`src/rtl/int_stack_seq.sv`:
```
// Interrupt/RTI sequencer: injects push/pop micro-ops into the EX/MEM register
// and loads the interrupt vector; all outputs are registered from the next state.
module int_stack_seq #(
  parameter int unsigned     PC_W = 32,
  parameter logic [PC_W-1:0] VEC1 = '0,
  parameter logic [PC_W-1:0] VEC2 = PC_W'(32'h2)
) (
  input  logic            clk,
  input  logic            reset,
  input  logic            int_req,
  input  logic            int_num,
  input  logic            rti,
  input  logic            mem_busy,
  input  logic [PC_W-1:0] pc_in,
  output logic            stall_fetch,
  output logic            flush_dec,
  output logic            push_pc,
  output logic            push_ccr,
  output logic            pop_pc,
  output logic            pop_ccr,
  output logic            pc_half,
  output logic [15:0]     save_pc,
  output logic            int1_o,
  output logic            int2_o,
  output logic            pc_load,
  output logic [PC_W-1:0] pc_vec,
  output logic            busy
);

  localparam logic [3:0] S_IDLE     = 4'd0;
  localparam logic [3:0] S_FLUSH    = 4'd1;
  localparam logic [3:0] S_PUSH_HI  = 4'd2;
  localparam logic [3:0] S_PUSH_LO  = 4'd3;
  localparam logic [3:0] S_PUSH_CCR = 4'd4;
  localparam logic [3:0] S_LOAD_VEC = 4'd5;
  localparam logic [3:0] S_POP_CCR  = 4'd6;
  localparam logic [3:0] S_POP_LO   = 4'd7;
  localparam logic [3:0] S_POP_HI   = 4'd8;
  localparam logic [3:0] S_RESUME   = 4'd9;

  logic [3:0]      r_state;
  logic            r_pend;
  logic            r_pend_num;
  logic            r_num;
  logic [PC_W-1:0] r_pc;

  logic [3:0]      w_next_state;
  logic            w_take;
  logic            w_want;
  logic            w_next_num;
  logic [PC_W-1:0] w_next_pc;
  logic            w_int_st;

  always_comb begin
    w_next_state = r_state;
    w_take       = 1'b0;
    w_want       = int_req | r_pend;
    case (r_state)
      S_IDLE: begin
        if (rti) w_next_state = S_POP_CCR;
        else     w_take       = w_want;
      end
      S_FLUSH:    w_next_state = S_PUSH_HI;
      S_PUSH_HI:  if (!mem_busy) w_next_state = S_PUSH_LO;
      S_PUSH_LO:  if (!mem_busy) w_next_state = S_PUSH_CCR;
      S_PUSH_CCR: if (!mem_busy) w_next_state = S_LOAD_VEC;
      S_POP_CCR:  if (!mem_busy) w_next_state = S_POP_LO;
      S_POP_LO:   if (!mem_busy) w_next_state = S_POP_HI;
      S_POP_HI:   if (!mem_busy) w_next_state = S_RESUME;
      // Leaving the sequence counts as IDLE for acceptance, so a pending
      // interrupt starts without an idle gap cycle.
      S_LOAD_VEC, S_RESUME: begin
        w_next_state = S_IDLE;
        w_take       = w_want;
      end
      default: w_next_state = S_IDLE;
    endcase
    if (w_take) w_next_state = S_FLUSH;
    w_next_num = w_take ? (int_req ? int_num : r_pend_num) : r_num;
    w_next_pc  = w_take ? pc_in : r_pc;
    w_int_st   = (w_next_state >= S_FLUSH) && (w_next_state <= S_LOAD_VEC);
  end

  always_ff @(posedge clk) begin
    if (!reset) begin
      r_state     <= S_IDLE;
      r_pend      <= 1'b0;
      r_pend_num  <= 1'b0;
      r_num       <= 1'b0;
      r_pc        <= '0;
      stall_fetch <= 1'b0;
      flush_dec   <= 1'b0;
      push_pc     <= 1'b0;
      push_ccr    <= 1'b0;
      pop_pc      <= 1'b0;
      pop_ccr     <= 1'b0;
      pc_half     <= 1'b0;
      save_pc     <= '0;
      int1_o      <= 1'b0;
      int2_o      <= 1'b0;
      pc_load     <= 1'b0;
      pc_vec      <= '0;
      busy        <= 1'b0;
    end else begin
      r_state <= w_next_state;
      r_num   <= w_next_num;
      r_pc    <= w_next_pc;
      if (w_take) begin
        r_pend <= 1'b0;
      end else if (int_req) begin
        r_pend     <= 1'b1;
        r_pend_num <= int_num;
      end
      stall_fetch <= (w_next_state != S_IDLE);
      busy        <= (w_next_state != S_IDLE);
      flush_dec   <= (w_next_state == S_FLUSH);
      push_pc     <= (w_next_state == S_PUSH_HI) || (w_next_state == S_PUSH_LO);
      push_ccr    <= (w_next_state == S_PUSH_CCR);
      pop_pc      <= (w_next_state == S_POP_LO) || (w_next_state == S_POP_HI);
      pop_ccr     <= (w_next_state == S_POP_CCR);
      pc_half     <= (w_next_state == S_PUSH_HI) || (w_next_state == S_POP_HI);
      if (w_next_state == S_PUSH_HI)      save_pc <= w_next_pc[31:16];
      else if (w_next_state == S_PUSH_LO) save_pc <= w_next_pc[15:0];
      else                                save_pc <= '0;
      int1_o  <= w_int_st && !w_next_num;
      int2_o  <= w_int_st && w_next_num;
      pc_load <= (w_next_state == S_LOAD_VEC);
      if (w_next_state == S_LOAD_VEC) pc_vec <= w_next_num ? VEC2 : VEC1;
      else                            pc_vec <= '0;
    end
  end

endmodule
```
`config.mk`:
```
export PLATFORM = ihp-sg13g2
export DESIGN_NAME = int_stack_seq
export DESIGN_NICKNAME = d
export VERILOG_FILES = /design/src/rtl/int_stack_seq.sv
export SDC_FILE = /design/constraint.sdc
export NUM_CORES = 1
export LEC_CHECK = 0
export BUFFER_PORTS_ARGS = -buffer_cell sg13g2_buf_2
export CAP_MARGIN = 20
export CORE_UTILIZATION = 50
export DETAILED_ROUTE_END_ITERATION = 7
export PLACE_DENSITY_LB_ADDON = 0.15
export SLEW_MARGIN = 15
export SYNTH_ARGS = -nofsm -noshare
export SYNTH_HDL_FRONTEND = slang
export SYNTH_SLANG_ARGS = --single-unit
```
`constraint.sdc`:
```
create_clock -name clk -period 2.1 [get_ports clk]
set_input_delay 0.42 -clock clk [delete_from_list [all_inputs] [get_ports clk]]
set_output_delay 0.42 -clock clk [all_outputs]
set_load 0.02 [all_outputs]
```
-- Yosys cells after proc, flatten, opt, wreduce, memory -nomap -nowiden
Index checks and enable logic that the tools add are counted.
- order comparisons: 2
- bitwise operators: 2
- reduce and logical (&&, ||, !) cells: 12
- muxes and demuxes: 17
- multipliers: 0
- div/mod/pow operators: 0
- add/subtract/negate cells: 0
- equal/unequal tests: 17
- shift operators: 0
- operators with widths (operator ; count):
    4-bit by 3-bit equality test with 1-bit output, second input constant ; 8
    16-bit two-way mux ; 2
    32-bit two-way mux ; 1
    4-bit two-way mux ; 8
    4-bit case mux with 8 select lines ; 1
    4-bit by 2-bit equality test with 1-bit output, second input constant ; 4
    4-bit equality test, second input constant ; 3
    4-bit by 1-bit equality test with 1-bit output, second input constant ; 2
    4-bit by 1-bit >= comparator with 1-bit output, second input constant ; 1
    4-bit by 3-bit less-or-equal comparator with 1-bit output, second input constant ; 1
    4-bit zero test ; 1
    4-bit nonzero test ; 1
    2-bit OR reduction ; 2
    1-bit logical AND ; 3
    1-bit logical OR ; 3
    1-bit two-way mux ; 3
    2-bit two-way mux ; 1
    1-bit case mux with 2 select lines ; 1
    2-bit AND reduction ; 1
    1-bit zero test ; 1
    1-bit NOT ; 1
    1-bit OR ; 1
- memories kept: 0
- RAM bits: 0
- word-level logic and storage cells: 67
- flip-flop bits (word level): 97
- bits in latches: 0
- input port bits: 38
- bits in read-only memories: 0

-- Logic depth before layout (Yosys ltp)
Gate-level depths: netlist (run 1).
- depth after elaboration: 7
- depth in mapped cells: 8

-- Worst setup path after synthesis (run 1)
Ideal clock, no wire load.
- kind: input -> register
- start point: input rti
- end point: register r_pc[10]
- arrival: 1398 ps
- cell stages on the path: 7
- slack: 585 ps
- setup time: 117 ps
- cells stage by stage: or3_1 -> a221oi_1 -> and2_1 -> buf_8 -> buf_16 -> mux2_1 -> and2_1
- word-level cells in the longest chain between the ends: 3
- ends and longest elaborated chain (element ; line ; source):
    start, declared ; 12 ; input logic rti,
    1-bit two-way mux ; 60 ; if (rti) w_next_state = S_POP_CCR;
    1-bit case mux with 2 select lines ; 58 ; case (r_state)
    32-bit two-way mux ; 80 ; w_next_pc = w_take ? pc_in : r_pc;
    end signal, assigned ; 107 ; r_pc <= w_next_pc;
    end, declared ; 45 ; logic [PC_W-1:0] r_pc;
Every way passes these cells.
A chain may end at the register's enable or synchronous reset.

-- Worst setup path after layout (run 1)
- start point: register r_state[3]
- end point: register save_pc[0]
- word-level cells in the longest chain between the ends: 7
- ends and longest elaborated chain (element ; line ; source):
    start, declared ; 41 ; logic [3:0] r_state;
    start signal, assigned ; 105 ; r_state <= w_next_state;
    4-bit by 3-bit equality test with 1-bit output or 4-bit equality test (tied branches) ; 58 ;
    2-bit OR reduction ; 58 ;
    1-bit case mux with 2 select lines ; 58 ;
    4-bit two-way mux ; 78 ; if (w_take) w_next_state = S_FLUSH;
    4-bit by 2-bit equality test with 1-bit output ; 123 ; else if (w_next_state == S_PUSH_LO) save_pc <= w_next_pc[15:0];
    16-bit two-way mux ; 123 ;
    16-bit two-way mux (*) ; 122 ; if (w_next_state == S_PUSH_HI) save_pc <= w_next_pc[31:16];
    end signal, assigned ; 122 ;
    end signal, assigned ; 123 ;
    end, declared ; 22 ; output logic [15:0] save_pc,
Every way passes the cells marked *; elsewhere a longest branch is shown, timed or not.

==> results of run 1 <==
per-layer routing:
layer,GRT usage (%),routed length [um]
Metal5,0,0
Metal3,11.9,4450
Metal4,0,147
Metal2,17.5,5390
stage by stage:
stage / area (sq um) / utilization [%] / hold WS [ns] / total power [mW] / std cells
after CTS: 7120 / 65.5 / 0.263 / 3.21 / 475
after detailed placement: 6650 / 61.2 / 0.272 / 2.25 / 444
after global placement: 6650 / 61.2 / 0.270 / 2.24 / 444
after global routing: 7120 / 65.5 / 0.249 / 3.33 / 475
final: 7120 / 65.5 / 0.273 / 3.19 / 475
after floorplan: 6400 / - / 0.262 / 2.19 / 406
cell usage in the layout, fill, tap and decap left out:
master and count:
and3_1 1, nand2b_1 4, buf_2 67, nor4_1 1, and2_1 36, buf_4 1, nand2_1 25, o21ai_1 24
dfrbpq_1 66, nor2b_1 5, a221oi_1 1, nor3_1 6, a21oi_1 11, tielo 31, buf_8 17, inv_1 35
nand3_1 2, buf_1 18, or3_1 1, mux2_1 33, a22oi_1 3, a21o_1 1, nor2_1 16, nand3b_1 2
or2_1 1, tiehi 66, xnor2_1 1
layout make-up:
class                           instances  area share (%)
Clock buffer                           17            5.50
Multi-Input combinational cell        174            25.8
Clock inverter                         14            1.07
Tie cell                               97            9.89
Sequential cell                        66            45.4
Inverter                               21            1.61
Timing Repair Buffer                   86            10.7
critical path, stage by stage (launching register included):
cell	delay [ns]
dfrbpq_1	0.23
buf_1	0.13
inv_1	0.05
nand2_1	0.18
nor4_1	0.22
nand3b_1	0.37
buf_1	0.21
o21ai_1	0.12
worst min path at each step:
stage / from / end / slack (ns) / cells after the start
4_1_cts: reset / pc_half / 0.26 / 2
6_report: reset / pc_half / 0.27 / 2
2_1_floorplan: r_pc[0] / save_pc[0] / 0.26 / 2
3_5_place_dp: r_pc[11] / save_pc[11] / 0.27 / 2
3_3_place_gp: r_pc[15] / save_pc[15] / 0.27 / 2
5_1_grt: reset / pc_half / 0.25 / 2
power by group:
group	switching (mW)	total, mW	internal [mW]
sequential	0.0301	1.85	1.82
clock	0.362	0.956	0.593
combinational	0.206	0.382	0.176
kinds of logic after synthesis:
kind of cell,Yosys count,share of synthesized area [%]
compound gates,40,6.61
xor+xnor,1,0.254
buf+inv,69,10.9
flops,66,56.6
mux,33,10.5
other cells,2,0.254
simple gates,100,14.9
==> metrics.md, run 1 <==
| Metric | Value |
|---|---|
| Yosys top cell area share | `56.6%` |
| Antenna Nets Post-Route | `0` |
| Fin Setup TNS | `0 ns` |
| TritonCTS Buffers | `17` |
| Mapped Cells | `311` |
| Max-fanout violation count | `1` |
| Post-CTS setup buffer count | `0` |
| H-tree Lvls | `4` |
| First-pass GRT wire length | `15.8 mm` |
| Most instantiated library cell after synthesis | `dfrbpq_1` |
| CTS Sinks | `66` |
| Total iterations of the first detailed-routing run | `4` |
| Peak VDD IR | `4.33 mV` |
| RR Startpoint | `r_state[3]` |
| CP max FO | `7` |
| Mapped cell area | `5710 sq um` |
| Clock latency on the worst-skew pair | `0.33 ns` |
| Clock slew at reported path FFs | `0.03 ns` |
| Crit path capture | `save_pc[0]` |
| Setup crit end kind | `flop` |
| Setup slack after placement | `0.291 ns` |
| Top cell types by occurrence after synthesis | `dfrbpq_1 (66), buf_1 (40), and2_1 (36)` |
| CTS tree | `done` |
| Skew final | `0.00187 ns` |
| Top FF cell, synth | `dfrbpq_1` |
| Final setup viols | `0` |
| Worst R2R Path Depth | `7` |
| Core ar. | `10900 sq um` |
| Pin count of the biggest net entering global routing | `17` |
| Initial Util | `52.5%` |
| Synth area leader | `dfrbpq_1` |
| Fin. Hold Viols | `0` |
| Biggest register | `r_pc` |
| Die Footprint | `20100 sq um` |
| Slew Limit Fails | `0` |
| Achievable Freq | `599 MHz` |
| Setup slack, reg-to-reg | `0.43 ns` |
| Gr usage total | `7.20%` |
| Hold crit path type | `in2reg` |
| Die H | `142 um` |
| Vias in the first global route | `2466` |
| IO buf count | `65` |
| PwrDens | `448 nW/um^2` |
| Via density | `4.71` |
| Fin crit period | `1.67 ns` |
| Grt ovf | `0` |
| Rows | `27` |
| Largest registers | `r_pc (32), save_pc (16), r_state (4)` |
| Initial antenna violation count | `0` |
| Run status | `complete, but fails checks` |
| CP startpoint kind | `flop` |
| Max Cap Viol | `0` |
| RSZ-0062 raised after global routing | `false` |
| Crit path DAT | `1.86 ns` |
| Layout net count | `501` |
| Syn avg cell area | `18.4 sq um` |
| Worst Setup Slack, final | `0.432 ns` |
| Crit. Startpoint | `r_state[3]` |
| Ranking of synthesized cells by area | `dfrbpq_1 (57%), mux2_1 (10%), and2_1 (5.7%)` |
| FF+latch area | `3230 sq um` |
| Tap cell count | `0` |
| Post-synth cell types | `28` |
| Initial drt markers | `151` |
| Area grow syn2layout | `24.8%` |
| Area of the multi-input gates | `1840 sq um` |
| CTS Hold Buffers Added | `0` |
| Final period utilization | `79.4%` |
| Antenna diode count | `0` |
| Violated checks | `fanout limit` |
| Routability cong. | `0.560` |
| WL/cell | `21.0 um` |
| Final WL | `9.98 mm` |
| Root buffer cell | `buf_4` |
| Sequential area share after synthesis | `56.6%` |
| Gates resized, CTS repair | `0` |
| Worst r2r dst | `save_pc[0]` |
| Worst slew pin tran | `0.349 ns` |
| Synth warn | `1` |
| Share of cells above drive strength 1 | `17.9%` |
| Slew margin rel. | `86.1%` |
| Die Wd | `142 um` |
| #FFs+latches synth | `66` |
| Drt drc | `0` |
| Leakage | `271 nW` |
| Buffer levels on the longest clock path | `2` |
| Critical path type | `reg2reg` |
| I/O pin cnt | `97` |
| Filler cells | `557` |
| Dpl hpwl | `7.80 mm` |
| Vias post-DR | `2237` |
| Largest register FFs | `32` |
| Worst path required time | `2.29 ns` |
Note: power is estimated with default switching activity, not from simulation.
==> run 2, diff against run 1 <==
Settings changed: CORE_UTILIZATION 50 to 48.
Clock period 2.1 ns to 1.34 ns, I/O delays scaled along.
==> run 2 against run 1 <==
The run still ends with fanout limit unresolved. Worst hold slack worse by 0.13 ns. Critical path depth stayed put. Utilization is 1.4 points lower. First-iteration DRC count is 26% higher. Routed wire length is 3.3% higher. Sequential share of layout area is 1.4 points lower. Via count is 3.5% higher. Worst setup slack worse by 0.35 ns. Register-to-register slack worse by 0.35 ns. Design area is 3.2% higher. Global-route usage hardly changed. Power is 59% higher. Critical path type unchanged. Highest routed layer unchanged.
==> metrics.md, run 2 (synthesis results as in run 1) <==
| Metric | Value |
|---|---|
| Pin count of the biggest net entering global routing | `17 (unchanged)` |
| Antenna Nets Post-Route | `0 (unchanged)` |
| Final period utilization | `94.2% (+15 points)` |
| Root buffer cell | `buf_4` |
| Max Cap Viol | `0 (unchanged)` |
| Routed wl Metal4 | `165 um (+12%)` |
| Initial drt markers | `191 (+26%)` |
| Max-fanout violation count | `1 (unchanged)` |
| Fin crit period | `1.26 ns (-0.406 ns)` |
| Total iterations of the first detailed-routing run | `4 (unchanged)` |
| Die H | `144 um (+1.6%)` |
| Worst slew pin tran | `0.219 ns (-0.130 ns)` |
| Biggest register | `r_pc` |
| Gr usage total | `7.19% (-0.0087 points)` |
| Run status | `complete, but fails checks` |
| Routed length on Metal3 | `4.53 mm (+1.8%)` |
| Hold crit path type | `in2reg` |
| WL/cell | `20.9 um (-0.47%)` |
| Initial Util | `49.7% (-2.8 points)` |
| CP startpoint kind | `flop` |
| Commonest non-fill, non-tap cells in the layout | `buf_2 (70), tiehi (66), dfrbpq_1 (65)` |
| H-tree Lvls | `4 (unchanged)` |
| Antenna diode count | `0 (unchanged)` |
| Die Wd | `144 um (+1.6%)` |
| Clock slew at reported path FFs | `0.03 ns (about the same)` |
| Critical path type | `reg2reg` |
| Skew final | `0.00374 ns (+0.00187 ns)` |
| Final WL | `10.3 mm (+3.3%)` |
| Routability cong. | `0.578 (+3.1%)` |
| Violated checks | `fanout limit` |
| Area grow syn2layout | `28.8%` |
| PwrDens | `690 nW/um^2 (+54%)` |
| TritonCTS Buffers | `17 (unchanged)` |
| Leakage | `295 nW (+9.0%)` |
| Buffer levels on the longest clock path | `2 (unchanged)` |
| Worst path required time | `1.55 ns (-0.74 ns)` |
| Initial antenna violation count | `0 (unchanged)` |
| Fin Setup TNS | `0 ns (unchanged)` |
| CTS tree | `done` |
| RSZ-0062 raised after global routing | `false` |
| I/O pin cnt | `97 (unchanged)` |
| Most frequent CP cell | `and2_1` |
| Filler cells | `613 (+10%)` |
| FF+latch area | `3240 sq um (about the same)` |
| CP max FO | `8 (+1)` |
| Crit-path slowest cell | `dfrbpq_2` |
| Drt drc | `0 (unchanged)` |
| Grt ovf | `0 (unchanged)` |
| Slew Limit Fails | `0 (unchanged)` |
| Core ar. | `11500 sq um (+5.6%)` |
| Largest registers | `r_pc (32), save_pc (16), r_state (4)` |
| Share of cells above drive strength 1 | `19.5% (+1.6 points)` |
| Via density | `4.70 (-0.25%)` |
| DRT Metal2 WL | `5.62 mm (+4.2%)` |
| Layout net count | `519 (+3.6%)` |
| Tap cell count | `0 (unchanged)` |
| Setup crit end kind | `flop` |
| Dpl hpwl | `8.13 mm (+4.2%)` |
| Largest register FFs | `32 (unchanged)` |
| Commonest non-fill, non-tap cell in the layout | `buf_2` |
| Slew margin rel. | `91.3% (+5.2 points)` |
| CP max stage delay | `0.22 ns (-0.15 ns)` |
| Rows | `28 (+3.7%)` |
| First-pass GRT wire length | `16.7 mm (+5.5%)` |
| Area of the multi-input gates | `1840 sq um (+0.20%)` |
| Vias in the first global route | `2531 (+2.6%)` |
| CP top delay family | `simple AND/OR/NAND/NOR gates` |
| Peak VDD IR | `15.0 mV (+250%)` |
| WHS | `0.143 ns (-0.130 ns)` |
| Crit path buf inv count | `2 (-1)` |
| Fin. Hold Viols | `0 (unchanged)` |
| Final setup viols | `0 (unchanged)` |
| Achievable Freq | `792 MHz (+32%)` |
| Die Footprint | `20800 sq um (+3.1%)` |
| IO buf count | `65 (unchanged)` |
| Vias post-DR | `2316 (+3.5%)` |
| Worst-path cell chain | `or3_1 -> a221oi_1 -> and2_1 -> buf_8 -> buf_1 -> mux2_1 -> and2_1` |
| Clock latency on the worst-skew pair | `0.33 ns (about the same)` |
| CTS Sinks | `66 (unchanged)` |
| Crit path DAT | `1.47 ns (-0.39 ns)` |
## run 2: cell count changes in the layout (fill, tap and decap cells not counted)
cell	delta
dfrbpq_2	+1
buf_1	+9
nor2_1	-1
nor2_2	+1
buf_4	+1
buf_8	+5
dfrbpq_1	-1
buf_2	+3
## run 2: worst min-delay path: stages
cell and delay (ns):
buf_2 0.06, nand3b_1 0.04, a21oi_1 0.05
## run 2: final timing paths
check | start | slack, ns | end | cells past startpoint
worst min-delay path | int_num | 0.14 | r_pend_num | 3
worst max-delay path | r_state[0] | 0.08 | r_pc[17] | 7
worst min register to register | r_pc[7] | 0.28 | save_pc[7] | 2
worst max register to register | r_state[0] | 0.08 | r_pc[17] | 7
## run 2: routing by layer
metal   vias up  global-route usage (%)  share of wire [%]
Metal5        -                       0                  0
Metal4        0                       0                1.6
Metal3       34                    11.3                 44
Metal2      995                    18.3                 54
Metal1     1287                       -                  -
## run 2: area by class of cell
type,count,share of cell area [%]
Clock inverter,14,1.04
Clock buffer,17,5.33
Tie cell,97,9.58
Sequential cell,66,44.0
Timing Repair Buffer,104,13.4
Inverter,21,1.55
Multi-Input combinational cell,174,25.1
## run 2: stage by stage
stage	utilization (%)	setup slack, ns	instances	instance area, sq um	power, mW
CTS	63.8	0.0366	492	7330	5.10
global placement	59.8	0.0229	461	6860	3.58
floorplan	-	0.00708	406	6400	3.43
global route	64.0	0.00669	493	7350	5.29
detailed placement	59.8	-0.00594	461	6860	3.59
finish	64.0	0.0780	493	7350	5.07
## run 2: what timing repair did
action                     in CTS  in global routing
setup endpoints to repair       0                 38
gates resized for setup         0                  3
hold endpoints to repair        0                  0
hold buffers                    0                  0
setup buffers                   0                  1
## run 2: report_power, final
group / internal, mW / total [mW] / switching [mW]
registers: 2.86 / 2.91 / 0.0484
clock network: 0.929 / 1.49 / 0.565
logic: 0.332 / 0.672 / 0.340
==> run 3, diff against run 2 <==
Settings changed: ABC_AREA set to 1, CORE_UTILIZATION 48 to 47.
==> run 3 against run 2 <==
The flow still finishes with violations (fanout limit). Utilization down 1.3 points. Sequential share of layout area up 1.2 points. Via count increased by 1.8%.
==> metrics.md, run 3 <==
| Metric | Value |
|---|---|
| Synth warn | `1 (unchanged)` |
| Worst Hold Endpoint | `r_pc[7]` |
| Most instantiated library cell after synthesis | `dfrbpq_1` |
| Dpl hpwl | `7.90 mm (-2.9%)` |
| Combinational Power Share | `24.3% (+11 points)` |
| Slew Limit Fails | `0 (unchanged)` |
| I/O pin cnt | `97 (unchanged)` |
| TritonCTS Buffers | `17 (unchanged)` |
| Area after DPL | `6640 sq um (-3.3%)` |
| Crit path DAT | `1.45 ns (-0.02 ns)` |
| Synth area leader | `dfrbpq_1` |
| WL/cell | `19.2 um (-8.4%)` |
| Die Footprint | `20600 sq um (-0.87%)` |
| Vias in the first global route | `2450 (-3.2%)` |
| Sequential area share after synthesis | `58.5% (+1.9 points)` |
| Fin area | `7170 sq um (-2.5%)` |
| #FFs+latches synth | `66 (unchanged)` |
| Rows | `28 (unchanged)` |
| Post-synth cell types | `26 (-7.1%)` |
| Worst path required time | `1.55 ns (about the same)` |
| Max-fanout violation count | `1 (unchanged)` |
| Final period utilization | `92.4% (-1.8 points)` |
| Achievable Freq | `808 MHz (+2.0%)` |
| Critical path type | `reg2reg` |
| Hold crit path type | `in2reg` |
| Setup slack, reg-to-reg | `0.10 ns (+0.02 ns)` |
| Setup crit end kind | `flop` |
| Max Cap Viol | `0 (unchanged)` |
| Fin. Hold Viols | `0 (unchanged)` |
| Grt ovf | `0 (unchanged)` |
| Final WL | `9.90 mm (-4.0%)` |
| Mapped cell area | `5520 sq um (-3.2%)` |
| Layout net count | `543 (+4.6%)` |
| Leakage | `299 nW (+1.5%)` |
| Worst hold start | `pc_in[7]` |
| Yosys top cell area share | `58.5% (+1.9 points)` |
| Fin Setup TNS | `0 ns (unchanged)` |
| H-tree Lvls | `4 (unchanged)` |
| Top cell types by occurrence after synthesis | `dfrbpq_1 (66), nand2_1 (61), inv_1 (44)` |
| Buffer levels on the longest clock path | `2 (unchanged)` |
| Biggest register | `r_pc` |
| Antenna Nets Post-Route | `0 (unchanged)` |
| Syn avg cell area | `16.4 sq um (-10%)` |
| Initial Util | `48.3% (-1.4 points)` |
| Slew margin rel. | `92.5% (+1.2 points)` |
| Skew final | `0.00313 ns (-0.000609 ns)` |
| PwrDens | `925 nW/um^2 (+34%)` |
| Tap cell count | `0 (unchanged)` |
| WHS Path Cells | `3 (unchanged)` |
| CP max FO | `8 (unchanged)` |
| Gr usage total | `6.70% (-0.49 points)` |
| Fin crit period | `1.24 ns (-0.0243 ns)` |
| Worst R2R Path Depth | `10 (+3)` |
| Via density | `4.56 (-2.9%)` |
| First-pass GRT wire length | `15.1 mm (-9.2%)` |
| Initial drt markers | `149 (-22%)` |
| Largest register FFs | `32 (unchanged)` |
| Vias post-DR | `2358 (+1.8%)` |
| Share of cells above drive strength 1 | `22.4% (+3.0 points)` |
| IO buf count | `65 (unchanged)` |
| Area grow syn2layout | `29.8%` |
| Run status | `complete, but fails checks` |
| Worst r2r dst | `save_pc[4]` |
| Mapped Cells | `336 (+8.0%)` |
| CTS Sinks | `66 (unchanged)` |
| Die H | `143 um (-0.44%)` |
| Root buffer cell | `buf_4` |
| Routability cong. | `0.522 (-9.7%)` |
| Clock latency on the worst-skew pair | `0.33 ns (about the same)` |
| Seq pwr share | `53.0% (-4.3 points)` |
| Ranking of synthesized cells by area | `dfrbpq_1 (59%), nand2_1 (8.0%), o21ai_1 (6.1%)` |
| Antenna diode count | `0 (unchanged)` |
| Pin count of the biggest net entering global routing | `17 (unchanged)` |
| Worst slew pin tran | `0.188 ns (-0.0305 ns)` |
| Violated checks | `fanout limit` |
| Die Wd | `143 um (-0.44%)` |
| Initial antenna violation count | `0 (unchanged)` |
| RR Startpoint | `r_state[1]` |
| Clock slew at reported path FFs | `0.03 ns (about the same)` |
| Drt drc | `0 (unchanged)` |
| Largest registers | `r_pc (32), save_pc (16), r_state (4)` |
| CTS tree | `done` |
| Core ar. | `11400 sq um (-0.44%)` |
| Internal | `4.95 mW (+20%)` |
| CTS Hold Buffers Added | `0 (unchanged)` |
| Sw Share | `25.3% (+6.5 points)` |
| Top FF cell, synth | `dfrbpq_1` |
| Commonest non-fill, non-tap cell in the layout | `buf_2` |
| Peak VDD IR | `8.26 mV (-45%)` |
| Total iterations of the first detailed-routing run | `4 (unchanged)` |
| Commonest non-fill, non-tap cells in the layout | `buf_2 (68), tiehi (66), dfrbpq_1 (64)` |
| CP startpoint kind | `flop` |
| Clock power frac | `22.7% (-6.7 points)` |
| Sw power | `1.68 mW (+76%)` |
| Final setup viols | `0 (unchanged)` |
[run 3: metal layers]
metal | wire length (um) | global-route usage, % | up-vias | part of all wire [%]
Metal2 | 5490 | 17.4 | 1005 | 55
Metal5 | 0 | 0 | - | 0
Metal3 | 4300 | 10.2 | 28 | 43
Metal1 | - | - | 1325 | -
Metal4 | 108 | 0 | 0 | 1.1
[run 3: final cells by class]
type / count / area (sq um)
multi-input cells: 177 / 1560
flip-flops and latches: 66 / 3240
inverters: 46 / 258
repair buffers: 100 / 938
tie cells: 97 / 704
fillers: 626 / 4260
clock inverters: 14 / 76.2
clock buffers: 17 / 392
[run 3: stage by stage]
step / power, mW / setup slack [ns] / utilization, % / hold WS, ns / cells
floorplan: 4.68 / 0.209 / - / 0.271 / 431
global placement: 5.05 / 0.0516 / 58.0 / 0.284 / 480
detailed placement: 5.10 / 0.0210 / 58.0 / 0.290 / 480
CTS: 6.62 / 0.0652 / 62.1 / 0.105 / 511
global route: 6.98 / -0.0138 / 62.7 / 0.0959 / 517
finish: 6.63 / 0.102 / 62.7 / 0.115 / 517
[run 3: worst max path at each step]
stage	end	slack, ns	depth (start not counted)	start
2_1_floorplan	save_pc[10]	0.21	10	mem_busy
3_3_place_gp	save_pc[7]	0.05	11	mem_busy
3_5_place_dp	save_pc[7]	0.02	11	mem_busy
4_1_cts	save_pc[9]	0.07	11	r_state[0]
5_1_grt	save_pc[7]	-0.01	11	r_state[1]
6_report	save_pc[4]	0.10	10	r_state[1]
[run 3: power by group through the flow]
stage / clock network, mW / registers (mW) / logic, mW
after floorplan: 0 / 3.63 / 1.05
after global placement: 0 / 3.54 / 1.52
after detailed placement: 0 / 3.55 / 1.55
after CTS: 1.54 / 3.52 / 1.55
after global routing: 1.64 / 3.55 / 1.79
final: 1.50 / 3.52 / 1.61
[run 3: worst max-delay path, cell delays in order (launching register included)]
cell and delay (ns):
dfrbpq_1 0.20, nor2_2 0.10, nand3b_1 0.12, nand2_2 0.07, nand2_2 0.07, inv_4 0.06
buf_1 0.18, buf_1 0.13, a21oi_1 0.08, nand2_1 0.05, nand2_1 0.06
[run 3: cells by family (layout without fill, tap and decap cells)]
logic type | Yosys count | after routing | synth area share, %
other | 2 | 97 | 0.263
buffers and inverters | 91 | 177 | 13.1
AO/OA/AOI/OAI | 74 | 74 | 13.3
flip-flops | 66 | 66 | 58.5
AND/OR/NAND/NOR | 102 | 102 | 14.5
XOR/XNOR | 1 | 1 | 0.263
[run 3: what timing repair did]
item                                    4_1_cts  5_1_grt
resized for setup                             0        5
endpoints found under the setup margin        0       19
hold endpoints to repair                      0        0
setup buffers                                 0        6
